[config.mk]
export PLATFORM = asap7
export DESIGN_NAME = game_sequencer
export DESIGN_NICKNAME = d
export VERILOG_FILES = /design/src/rtl/game_sequencer.sv
export SDC_FILE = /design/constraint.sdc
export NUM_CORES = 1
export LEC_CHECK = 0
export BUFFER_PORTS_ARGS = -buffer_cell BUFx2_ASAP7_75t_R
export CORE_ASPECT_RATIO = 1.1
export CORE_MARGIN = 1.2
export CORE_UTILIZATION = 45
export CORNER = WC
export CTS_BUF_LIST = BUFx4_ASAP7_75t_R
export DETAILED_ROUTE_END_ITERATION = 10
export PLACE_DENSITY = 0.64
export SLEW_MARGIN = 20
export SYNTH_ARGS = -nofsm -noshare
export SYNTH_HDL_FRONTEND = slang
export SYNTH_SLANG_ARGS = --single-unit
[constraint.sdc]
# times in ps, capacitances in fF
create_clock -name clk -period 500 [get_ports clk]
set_input_delay 50 -clock clk [delete_from_list [all_inputs] [get_ports clk]]
set_output_delay 50 -clock clk [all_outputs]
set_load 0.5 [all_outputs]
[src/rtl/game_sequencer.sv]
// Pong game-flow controller: score counters, serve timing and phase sequencing.
// Drives the score display and gates the ball datapath.
module game_sequencer #(
    parameter int WIN_SCORE   = 11,
    parameter int SERVE_DELAY = 60,
    parameter int OVER_DELAY  = 120
) (
    input  logic       clk,
    input  logic       reset,
    input  logic       frame_tick,
    input  logic       start,
    input  logic       miss_left,
    input  logic       miss_right,
    output logic [3:0] left_score,
    output logic [3:0] right_score,
    output logic       ball_enable,
    output logic       serve,
    output logic       serve_dir,
    output logic       attract,
    output logic       game_over
);

    typedef enum logic [1:0] {
        ATTRACT    = 2'd0,
        SERVE_WAIT = 2'd1,
        PLAY       = 2'd2,
        GAME_OVER  = 2'd3
    } state_t;

    localparam logic [7:0] SERVE_LAST = 8'(SERVE_DELAY - 1);
    localparam logic [7:0] OVER_LAST  = 8'(OVER_DELAY - 1);
    localparam logic [3:0] WIN        = 4'(WIN_SCORE);

    state_t     state_q, state_d;
    logic [7:0] cnt_q, cnt_d;
    logic [3:0] left_q, left_d;
    logic [3:0] right_q, right_d;
    logic       start_q;
    logic       serve_q, serve_d;
    logic       dir_q, dir_d;
    logic       start_rise;
    logic [3:0] left_inc, right_inc;

    assign start_rise = start & ~start_q;
    assign left_inc   = left_q + 4'd1;
    assign right_inc  = right_q + 4'd1;

    always_ff @(posedge clk or negedge reset) begin
        if (!reset) begin
            state_q <= ATTRACT;
            cnt_q   <= 8'd0;
            left_q  <= 4'd0;
            right_q <= 4'd0;
            start_q <= 1'b0;
            serve_q <= 1'b0;
            dir_q   <= 1'b1;
        end else begin
            state_q <= state_d;
            cnt_q   <= cnt_d;
            left_q  <= left_d;
            right_q <= right_d;
            start_q <= start;
            serve_q <= serve_d;
            dir_q   <= dir_d;
        end
    end

    always_comb begin
        state_d = state_q;
        cnt_d   = cnt_q;
        left_d  = left_q;
        right_d = right_q;
        serve_d = 1'b0;
        dir_d   = dir_q;
        unique case (state_q)
            ATTRACT: begin
                if (start_rise) begin
                    left_d  = 4'd0;
                    right_d = 4'd0;
                    dir_d   = 1'b1;
                    cnt_d   = 8'd0;
                    state_d = SERVE_WAIT;
                end
            end
            SERVE_WAIT: begin
                if (frame_tick) begin
                    if (cnt_q == SERVE_LAST) begin
                        cnt_d   = 8'd0;
                        serve_d = 1'b1;
                        state_d = PLAY;
                    end else begin
                        cnt_d = cnt_q + 8'd1;
                    end
                end
            end
            PLAY: begin
                // miss_left has priority when both edges report in one cycle
                if (miss_left) begin
                    right_d = right_inc;
                    dir_d   = 1'b0;
                    cnt_d   = 8'd0;
                    state_d = (right_inc == WIN) ? GAME_OVER : SERVE_WAIT;
                end else if (miss_right) begin
                    left_d  = left_inc;
                    dir_d   = 1'b1;
                    cnt_d   = 8'd0;
                    state_d = (left_inc == WIN) ? GAME_OVER : SERVE_WAIT;
                end
            end
            GAME_OVER: begin
                if (frame_tick) begin
                    if (cnt_q == OVER_LAST) begin
                        cnt_d   = 8'd0;
                        state_d = ATTRACT;
                    end else begin
                        cnt_d = cnt_q + 8'd1;
                    end
                end
            end
            default: state_d = ATTRACT;
        endcase
    end

    assign left_score  = left_q;
    assign right_score = right_q;
    assign serve       = serve_q;
    assign serve_dir   = dir_q;
    assign attract     = (state_q == ATTRACT);
    assign game_over   = (state_q == GAME_OVER);
    assign ball_enable = (state_q == ATTRACT) || (state_q == PLAY);

endmodule
==> results of run 1 <==
[flip-flops by register name, summed over array words and instances, names as in the netlist]
| signal | count |
|---|---|
| serve | 1 |
| state_q | 2 |
| cnt_q | 8 |
| left_score | 4 |
| serve_dir | 1 |
| right_score | 4 |
| start_q | 1 |
[metrics by stage]
stage                     power [W]   util  hold slack, ps  std cells
after floorplan            0.000125      -            7.16        156
after global placement     0.000137  0.548            62.4        218
after detailed placement   0.000139  0.548            62.2        218
after CTS                  0.000160  0.563           0.981        225
after global routing       0.000166  0.563           0.603        225
final                      0.000159  0.563            2.71        225
[power by group through the flow]
stage | registers (W) | clock network (W) | logic [W]
global route | 0.0000612 | 0.0000227 | 0.0000824
finish | 0.0000599 | 0.0000209 | 0.0000779
detailed placement | 0.0000607 | 0 | 0.0000778
CTS | 0.0000599 | 0.0000216 | 0.0000784
global placement | 0.0000605 | 0 | 0.0000769
floorplan | 0.0000562 | 0 | 0.0000689
[repair_timing]
action / 4_1_cts / 5_1_grt
endpoints found under the hold margin: 22 / 0
setup buffers: 0 / 0
hold buffers: 3 / 0
[metal layers]
metal,share of wire,global-route usage
M2,0.35,0.113
M3,0.55,0.137
M4,0.079,0.0187
M5,0.020,0.0184
M6,0,0
M7,0,0
[cells by family (layout without fill, tap and decap cells)]
family          count (synthesis)  in the layout  share of synthesized area
compound gates                 26             26                      0.165
flops                          21             21                      0.433
other cells                     1             21                    0.00238
simple gates                   57             57                      0.286
xor+xnor                        3              3                     0.0261
buf+inv                        28             49                     0.0880
[final cells by class]
cell class	instances	area, sq um	share of cell area
clock inverters	1	0.0583	0.00264
tie cells	21	0.919	0.0416
flip-flops and latches	21	7.96	0.361
repair buffers	23	1.68	0.0760
multi-input cells	86	8.78	0.398
well taps	48	1.40	0.0634
inverters	22	0.977	0.0443
clock buffers	3	0.306	0.0139
[worst reg2reg max path, stage by stage (launching register included)]
cell,delay (ps)
DFFASRHQNx1,135
INVx2,42
AND4x1,98
AOI211x1,51
NAND2x1,48
AND3x1,45
[synth_stat cells, drive strengths merged]
library cell  count  share of area
OR3              15          0.071
AO22              2          0.014
OR2               5          0.024
OR5               1         0.0063
OA211             1         0.0063
AND4              2          0.011
AO21              8          0.038
TIEHI             1         0.0024
INV              22          0.053
NAND2             4          0.019
AND3             10          0.048
XNOR2             3          0.026
OA33              1         0.0079
BUF               6          0.035
DFFASRHQN        21           0.43
OR4               6          0.033
NOR2              7          0.033
AOI22             1         0.0079
NOR3              1         0.0087
OAI22             1         0.0079
AO32              2          0.013
OAI21             6          0.038
AOI21             2          0.013
AND2              6          0.032
AOI211            2          0.019
[worst paths after layout]
path,startpoint,to,slack (ps),depth (start not counted)
worst max-delay path,state_q[1],cnt_q[6],54,5
worst min-delay path,start,start_q,3,2
worst max register to register,state_q[1],cnt_q[6],54,5
worst min register to register,serve_dir,serve_dir,83,1
max in group asynchronous,reset,serve_dir,411,2
min in group asynchronous,reset,cnt_q[2],15,2
==> impl_metrics.env, run 1 <==
export IMPL_crit_family="simple AND/OR/NAND/NOR gates"
export IMPL_cts_buffers=3
export IMPL_max_freq_ghz=2.24
export IMPL_ys_seq_area_frac=0.433
export IMPL_pwr_share_seq=0.377
export IMPL_cp_arrival_ps=494
export IMPL_clock_path_buffers=2
export IMPL_status="finished, final reports clean"
export IMPL_cts_resized=0
export IMPL_wl_m3_um=194
export IMPL_final_area_sq_um=22.1
export IMPL_syn_inst=136
export IMPL_power_density_nw_per_um2=7190
export IMPL_drc_errors=0
export IMPL_p_comb_frac=0.491
export IMPL_drtAntennaViolNets=0
export IMPL_core_area_sq_um=39.2
export IMPL_grt_pass1_vias=1341
export IMPL_pre_cts_slack_ps=60.0
export IMPL_port_buffers=18
export IMPL_worstSetupPathType="register to register"
export IMPL_dp_hpwl_um=273
export IMPL_yosysWarnings=1
export IMPL_finalCritPeriodShare=0.893
export IMPL_finalHoldViolations=0
export IMPL_clkTransAtPathRegs_ps=36
export IMPL_cts_root_buf="BUFx4"
export IMPL_area_delta_synth_final_pct=20.0
export IMPL_critPathBufInv=1
export IMPL_routed_wl_um=353
export IMPL_crit_chain="INVx2, AND4x1, AOI211x1, NAND2x1, AND3x1"
export IMPL_ys_types=30
export IMPL_wl_m4_um=28
export IMPL_nNetsFinal=184
export IMPL_vias=1366
export IMPL_rsz0062_at_grt="no"
export IMPL_cts_htree_levels=1
export IMPL_ys_ff_latch=21
export IMPL_p_int_w=0.0000907
export IMPL_fill_cells=225
export IMPL_worstPathMaxFanout=9
export IMPL_numClockSinks=21
export IMPL_clk_latency_ps=75
export IMPL_ios=19
export IMPL_via_per_inst=6.07
export IMPL_drtIter0Drc=27
export IMPL_crit_path_end_kind="register"
export IMPL_fp_dieArea_sq_um=77.4
export IMPL_worst_slew_pin_transition_ps=147
export IMPL_startpoint_type="register"
export IMPL_report_final_slew_viol_count=0
export IMPL_pwr_share_clk=0.131
export IMPL_dr_pass1_iters=2
export IMPL_critPathMaxStageDelay_ps=135
export IMPL_p_sw_w=0.0000678
export IMPL_syn_area_per_cell_sq_um=0.135
export IMPL_p_leak_nw=205
export IMPL_maxCapViolCount=0
export IMPL_cp_required_ps=548
export IMPL_rows=24
export IMPL_grt_first_pass_wirelength_um=576
export IMPL_setup_slack_ps=53.6
export IMPL_drive_gt1_frac=0.249
export IMPL_initial_utilization=0.469
export IMPL_wl_per_cell_um=1.57
export IMPL_min_period_ps=446
export IMPL_timing_slew_headroom=0.539
export IMPL_slowest_stage="DFFASRHQNx1"
export IMPL_ir_drop_uv=1180
export IMPL_wl_m2_um=122
export IMPL_final_cell_mix="BUFx2 (23), INVx1 (21), DFFASRHQNx1 (21), TIEHIx1 (21), OR3x1 (15)"
export IMPL_overflow=0
export IMPL_tns_ps=0
export IMPL_cts_tree="built"
export IMPL_die_x_um=8.50
export IMPL_layout_commonest_cell="BUFx2"
export IMPL_hold_class="input pin to register"
export IMPL_die_y_um=9.11
export IMPL_track_usage=0.0598
export IMPL_gp_congestion=0.486
export IMPL_fin_skew_ps=4.78
export IMPL_setup_viol=0
export IMPL_p_sw_frac=0.427
export IMPL_placed_area_sq_um=21.5
export IMPL_antenna_cells=0
export IMPL_grt_start_max_net_pins=22
export IMPL_syn_area_sq_um=18.4
(Power assumes the default switching activity.)
==> run 2, diff against run 1 <==
ABC_AREA = 1   (was not set)
==> run 2 against run 1 <==
  * Synthesized cell count increased by 6.6%
  * Clock skew increased by 0.18 ps
  * Power increased by 10%
  * Register-to-register slack improved by 23 ps
  * Sequential power about the same
  * Via count decreased by 2.6%
  * Utilization increased by 0.70 points
  * Cell count increased by 6.7%
  * Routed wire length decreased by 2.8%
  * Worst setup slack improved by 23 ps
  * Global-route usage decreased by 0.55 points
  * Critical path type unchanged
==> impl_metrics.env, run 2 <==
export IMPL_grt_start_max_net_pins=22
export IMPL_ys_types=27
export IMPL_ys_ff_latch=21
export IMPL_slowest_stage="DFFASRHQNx1"
export IMPL_clock_path_buffers=2
export IMPL_dp_hpwl_um=288
export IMPL_gp_congestion=0.496
export IMPL_fin_skew_ps=4.95
export IMPL_tns_ps=0
export IMPL_cts_htree_levels=1
export IMPL_numClockSinks=21
export IMPL_worstSetupPathType="register to register"
export IMPL_post_synth_top_area_cell="DFFASRHQNx1"
export IMPL_final_cell_mix="INVx1 (26), BUFx2 (22), DFFASRHQNx1 (21), TIEHIx1 (21), NOR2x1 (15)"
export IMPL_core_area_sq_um=42.6
export IMPL_timing_slew_headroom=0.538
export IMPL_initial_utilization=0.473
export IMPL_fin_util=0.570
export IMPL_ys_flop_type="DFFASRHQNx1"
export IMPL_die_y_um=9.42
export IMPL_port_buffers=18
export IMPL_grt_first_pass_wirelength_um=577
export IMPL_regMostFlops="cnt_q"
export IMPL_hold_class="input pin to async pin"
export IMPL_ios=19
export IMPL_min_period_ps=423
export IMPL_power_density_nw_per_um2=7180
export IMPL_routed_wl_um=343
export IMPL_cts_root_buf="BUFx4"
export IMPL_yosysWarnings=1
export IMPL_ir_drop_uv=1650
export IMPL_clkTransAtPathRegs_ps=37
export IMPL_cp_required_ps=547
export IMPL_worstPathMaxFanout=9
export IMPL_via_per_inst=5.55
export IMPL_crit_chain="NAND2x2, NOR3x2, NOR2x2, INVx2, OA21x2, AOI21x1"
export IMPL_antenna_cells=0
export IMPL_fp_dieArea_sq_um=82.7
export IMPL_finalCritPeriodShare=0.846
export IMPL_wl_m4_um=20
export IMPL_r2r_start="state_q[0]"
export IMPL_crit_start="state_q[0]"
export IMPL_ys_seq_area_frac=0.395
export IMPL_drive_gt1_frac=0.295
export IMPL_rsz0062_at_grt="no"
export IMPL_synthTopCellsByCount="INVx1 (26), DFFASRHQNx1 (21), NOR2x1 (15), OAI21x1 (11), NAND2x1 (10)"
export IMPL_cts_resized=0
export IMPL_syn_inst=145
export IMPL_wl_m2_um=121
export IMPL_overflow=0
export IMPL_cp_arrival_ps=470
export IMPL_nNetsFinal=197
export IMPL_syn_area_per_cell_sq_um=0.139
export IMPL_setup_viol=0
export IMPL_async_flop_share=1.00
export IMPL_max_freq_ghz=2.36
export IMPL_cts_tree="built"
export IMPL_layout_commonest_cell="INVx1"
export IMPL_area_delta_synth_final_pct=20.6
export IMPL_cts_setup_buffers=0
export IMPL_hold_buffers=3
export IMPL_track_usage=0.0543
export IMPL_yosys_area_top_type_share=0.395
export IMPL_die_x_um=8.78
export IMPL_p_leak_nw=238
export IMPL_drtAntennaViolNets=0
export IMPL_status="finished, final reports clean"
export IMPL_drc_errors=0
export IMPL_rows=25
export IMPL_crit_path_end_kind="register"
export IMPL_worst_slew_pin_transition_ps=148
export IMPL_dr_pass1_iters=2
export IMPL_finalHoldViolations=0
export IMPL_vias=1331
export IMPL_report_final_slew_viol_count=0
export IMPL_cts_buffers=3
export IMPL_startpoint_type="register"
export IMPL_clk_latency_ps=76
export IMPL_drtIter0Drc=14
export IMPL_maxCapViolCount=0
export IMPL_yosysMostFrequentCell="INVx1"
export IMPL_largest_reg_flops=8
export IMPL_grt_pass1_vias=1304
export IMPL_critPathMaxStageDelay_ps=152
export IMPL_synth_area_top_cells="DFFASRHQNx1 (39%), NOR2x1 (6.5%), OAI21x1 (6.4%), INVx1 (5.6%), XOR2x2 (4.8%)"
export IMPL_syn_area_sq_um=20.2
export IMPL_wl_per_cell_um=1.43
export IMPL_wl_m3_um=191
-- run 2: cell count changes after synthesis, moves of 6 or more --
cell | previous run | this run
AND3x1 | 10 | 4
NOR2x1 | 7 | 15
OR4x1 | 6 | 0
NAND2x1 | 4 | 10
XOR2x2 | 0 | 6
OR3x1 | 15 | 1
-- run 2: path summary, 6_finish.rpt --
kind | to | slack, ps | cells past startpoint
worst max register to register | state_q[1] | 77 | 6
min in group clk | start_q | 24 | 3
worst max-delay path | state_q[1] | 77 | 6
worst min-delay path | left_score[1] | 12 | 2
worst min register to register | serve_dir | 83 | 1
max in group asynchronous | serve_dir | 412 | 2
-- run 2: worst max-delay path: cells and delay by family, from the launching register on --
family / cells / cell delay (ps)
DFF: 1 / 152
and+or+nand+nor: 3 / 137
AOI/OAI and AO/OA: 2 / 64
buffers and inverters: 1 / 39
-- run 2: final cells by class --
type	count	area, sq um
clock inverter	1	0.0583
fill	226	18.3
multi-input combinational	94	10.7
clock buffer	3	0.306
timing repair buffer	22	1.60
sequential	21	7.96
tie	21	0.919
inverter	28	1.27
tap	50	1.46
-- run 2: where the power goes --
part	internal, W	switching, W	leakage [nW]	total [W]
combinational	0.0000393	0.0000542	189	0.0000937
sequential	0.0000450	0.0000146	43.0	0.0000597
clock	0.00000892	0.0000124	5.66	0.0000213
-- run 2: stage by stage --
| stage | power, W | hold slack (ps) | cells | worst slack (ps) | cell area, sq um |
|---|---|---|---|---|---|
| 6_report | 0.000175 | 12.0 | 240 | 76.8 | 24.3 |
| 2_1_floorplan | 0.000138 | 7.16 | 165 | 128 | 21.0 |
| 5_1_grt | 0.000184 | 15.6 | 240 | 58.0 | 24.3 |
| 4_1_cts | 0.000176 | 0.0203 | 239 | 74.2 | 24.2 |
| 3_5_place_dp | 0.000155 | 58.8 | 232 | 78.9 | 23.7 |
| 3_3_place_gp | 0.000153 | 58.5 | 232 | 90.4 | 23.7 |
-- run 2: logic make-up after synthesis --
logic type / count (synthesis) / synth area share
other cells: 1 / 0.00217
buf+inv: 29 / 0.0701
flops: 21 / 0.395
simple gates: 57 / 0.295
compound gates: 28 / 0.165
xor+xnor: 9 / 0.0730
-- run 2: layer usage --
metal / global-route usage / part of all wire
M2: 0.105 / 0.35
M7: 0 / 0
M4: 0.0139 / 0.058
M3: 0.126 / 0.56
M6: 0 / 0
M5: 0.0151 / 0.026
==> run 3, diff against run 2 <==
PLACE_DENSITY = 0.66   (was 0.64)
clock period = 350 ps   (was 500 ps; I/O delays follow)
==> run 3 against run 2 <==
  * The run now ends with setup timing unresolved
  * Design area up 9.2%
  * Utilization increased by 5.2 points
  * Global-route usage is 0.35 points higher
  * Cell count grew 9.6%
  * Critical path depth unchanged
  * Critical path type unchanged
  * Largest power group unchanged
==> impl_metrics.env, run 3 (synthesis results as in run 2) <==
export IMPL_status="finished with violations"
export IMPL_violations="setup timing"
export IMPL_p_sw_w=0.000126
export IMPL_vias=1388
export IMPL_cp_arrival_ps=415
export IMPL_final_cell_mix="BUFx2 (39), INVx1 (25), DFFASRHQNx1 (21), TIEHIx1 (21), NOR2x1 (13)"
export IMPL_max_freq_ghz=2.74
export IMPL_drc_errors=0
export IMPL_nNetsFinal=220
export IMPL_dp_hpwl_um=289
export IMPL_ff2ff_path_depth=6
export IMPL_hold_class="input pin to async pin"
export IMPL_finalHoldViolations=0
export IMPL_numClockSinks=21
export IMPL_overflow=0
export IMPL_crit_path_end_kind="register"
export IMPL_fill_cells=221
export IMPL_placed_area_sq_um=25.4
export IMPL_clk_latency_ps=74
export IMPL_core_area_sq_um=42.6
export IMPL_grt_start_max_net_pins=22
export IMPL_layout_commonest_cell="BUFx2"
export IMPL_maxCapViolCount=0
export IMPL_cts_htree_levels=1
export IMPL_initial_utilization=0.473
export IMPL_pre_cts_slack_ps=-16.2
export IMPL_pwr_share_clk=0.113
export IMPL_routed_wl_um=347
export IMPL_timing_slew_headroom=0.547
export IMPL_rsz0062_at_grt="yes"
export IMPL_p_int_w=0.000163
export IMPL_ir_drop_uv=2390
export IMPL_antenna_cells=0
export IMPL_die_x_um=8.78
export IMPL_setup_viol=8
export IMPL_clkTransAtPathRegs_ps=34
export IMPL_p_sw_frac=0.434
export IMPL_drtAntennaViolNets=0
export IMPL_grt_pass1_vias=1423
export IMPL_pwr_share_seq=0.277
export IMPL_drive_gt1_frac=0.394
export IMPL_dr_pass1_iters=2
export IMPL_report_final_slew_viol_count=0
export IMPL_fp_dieArea_sq_um=82.7
export IMPL_cts_tree="built"
export IMPL_gp_congestion=0.500
export IMPL_track_usage=0.0578
export IMPL_p_leak_nw=279
export IMPL_startpoint_type="register"
export IMPL_holdWs_ps=0.0471
export IMPL_fin_skew_ps=3.63
export IMPL_drtIter0Drc=4
export IMPL_port_buffers=18
export IMPL_regMostFlops="cnt_q"
export IMPL_setup_slack_ps=-15.4
export IMPL_cts_buffers=3
export IMPL_cts_root_buf="BUFx4"
export IMPL_final_area_sq_um=26.6
export IMPL_largest_reg_flops=8
export IMPL_cp_required_ps=400
export IMPL_area_delta_synth_final_pct=31.7
export IMPL_p_total_w=0.000289
export IMPL_worst_slew_pin_transition_ps=145
export IMPL_finalCritPeriodShare=1.04
export IMPL_power_density_nw_per_um2=10900
export IMPL_grt_first_pass_wirelength_um=611
export IMPL_wl_per_cell_um=1.32
export IMPL_via_per_inst=5.28
export IMPL_min_period_ps=365
export IMPL_clock_path_buffers=2
export IMPL_rows=25
export IMPL_die_y_um=9.42
export IMPL_worstPathMaxFanout=7
export IMPL_worstSetupPathType="register to register"
export IMPL_ios=19
export IMPL_p_comb_frac=0.610
-- run 3: final timing paths --
check | from | endpoint | slack [ps]
worst min-delay path | reset | left_score[0] | 0.05
worst max-delay path | state_q[0] | state_q[0] | -15
min in group clk | frame_tick | serve | 11
worst max register to register | state_q[0] | state_q[0] | -15
worst min register to register | serve_dir | serve_dir | 84
max in group asynchronous | reset | serve_dir | 278
-- run 3: metrics by stage --
step | instances | util | TNS, ps
after detailed placement | 254 | 0.596 | -84.4
after global placement | 254 | 0.596 | -43.4
after floorplan | 165 | - | -66.1
after global routing | 263 | 0.623 | -254
after CTS | 263 | 0.615 | -105
final | 263 | 0.623 | -70.7
-- run 3: cell type report --
class	instances	area, sq um	area share
inverter	28	1.28	0.0483
tie	21	0.919	0.0346
timing repair buffer	45	3.48	0.131
multi-input combinational	94	11.0	0.416
tap	50	1.46	0.0549
sequential	21	7.96	0.300
clock buffer	4	0.408	0.0154
-- run 3: timing repair --
| action | in CTS | in global routing |
|---|---|---|
| hold buffers | 4 | 0 |
| setup buffers | 1 | 0 |
| resized for setup | 1 | 9 |
| cloned | 0 | 0 |
| endpoints found under the setup margin | 10 | 18 |
| pin swaps | 2 | 2 |
| endpoints found under the hold margin | 23 | 0 |
-- run 3: critical path: stages, from the launching register on --
cell and delay [ps]:
DFFASRHQNx1 128, NAND2x2 41, NOR3x2 29, NOR2x2 40, NAND2x2 28, NOR2x2 34, XOR2x1 38
-- run 3: power groups by stage --
stage           Clock, W  Combinational [W]  Sequential [W]
5_1_grt        0.0000356           0.000188       0.0000816
3_3_place_gp           0           0.000167       0.0000809
4_1_cts        0.0000337           0.000171       0.0000802
6_report       0.0000327           0.000176       0.0000802
2_1_floorplan          0           0.000116       0.0000805
3_5_place_dp           0           0.000169       0.0000814
-- run 3: metal layers --
metal	global-route usage	up-vias	part of all wire	wire length, um
M1	-	566	-	-
M2	0.108	762	0.35	120
M3	0.133	46	0.56	194
M6	0	0	0	0
M5	0.0213	0	0.032	11
M4	0.0154	14	0.061	21
M7	0	-	0	0
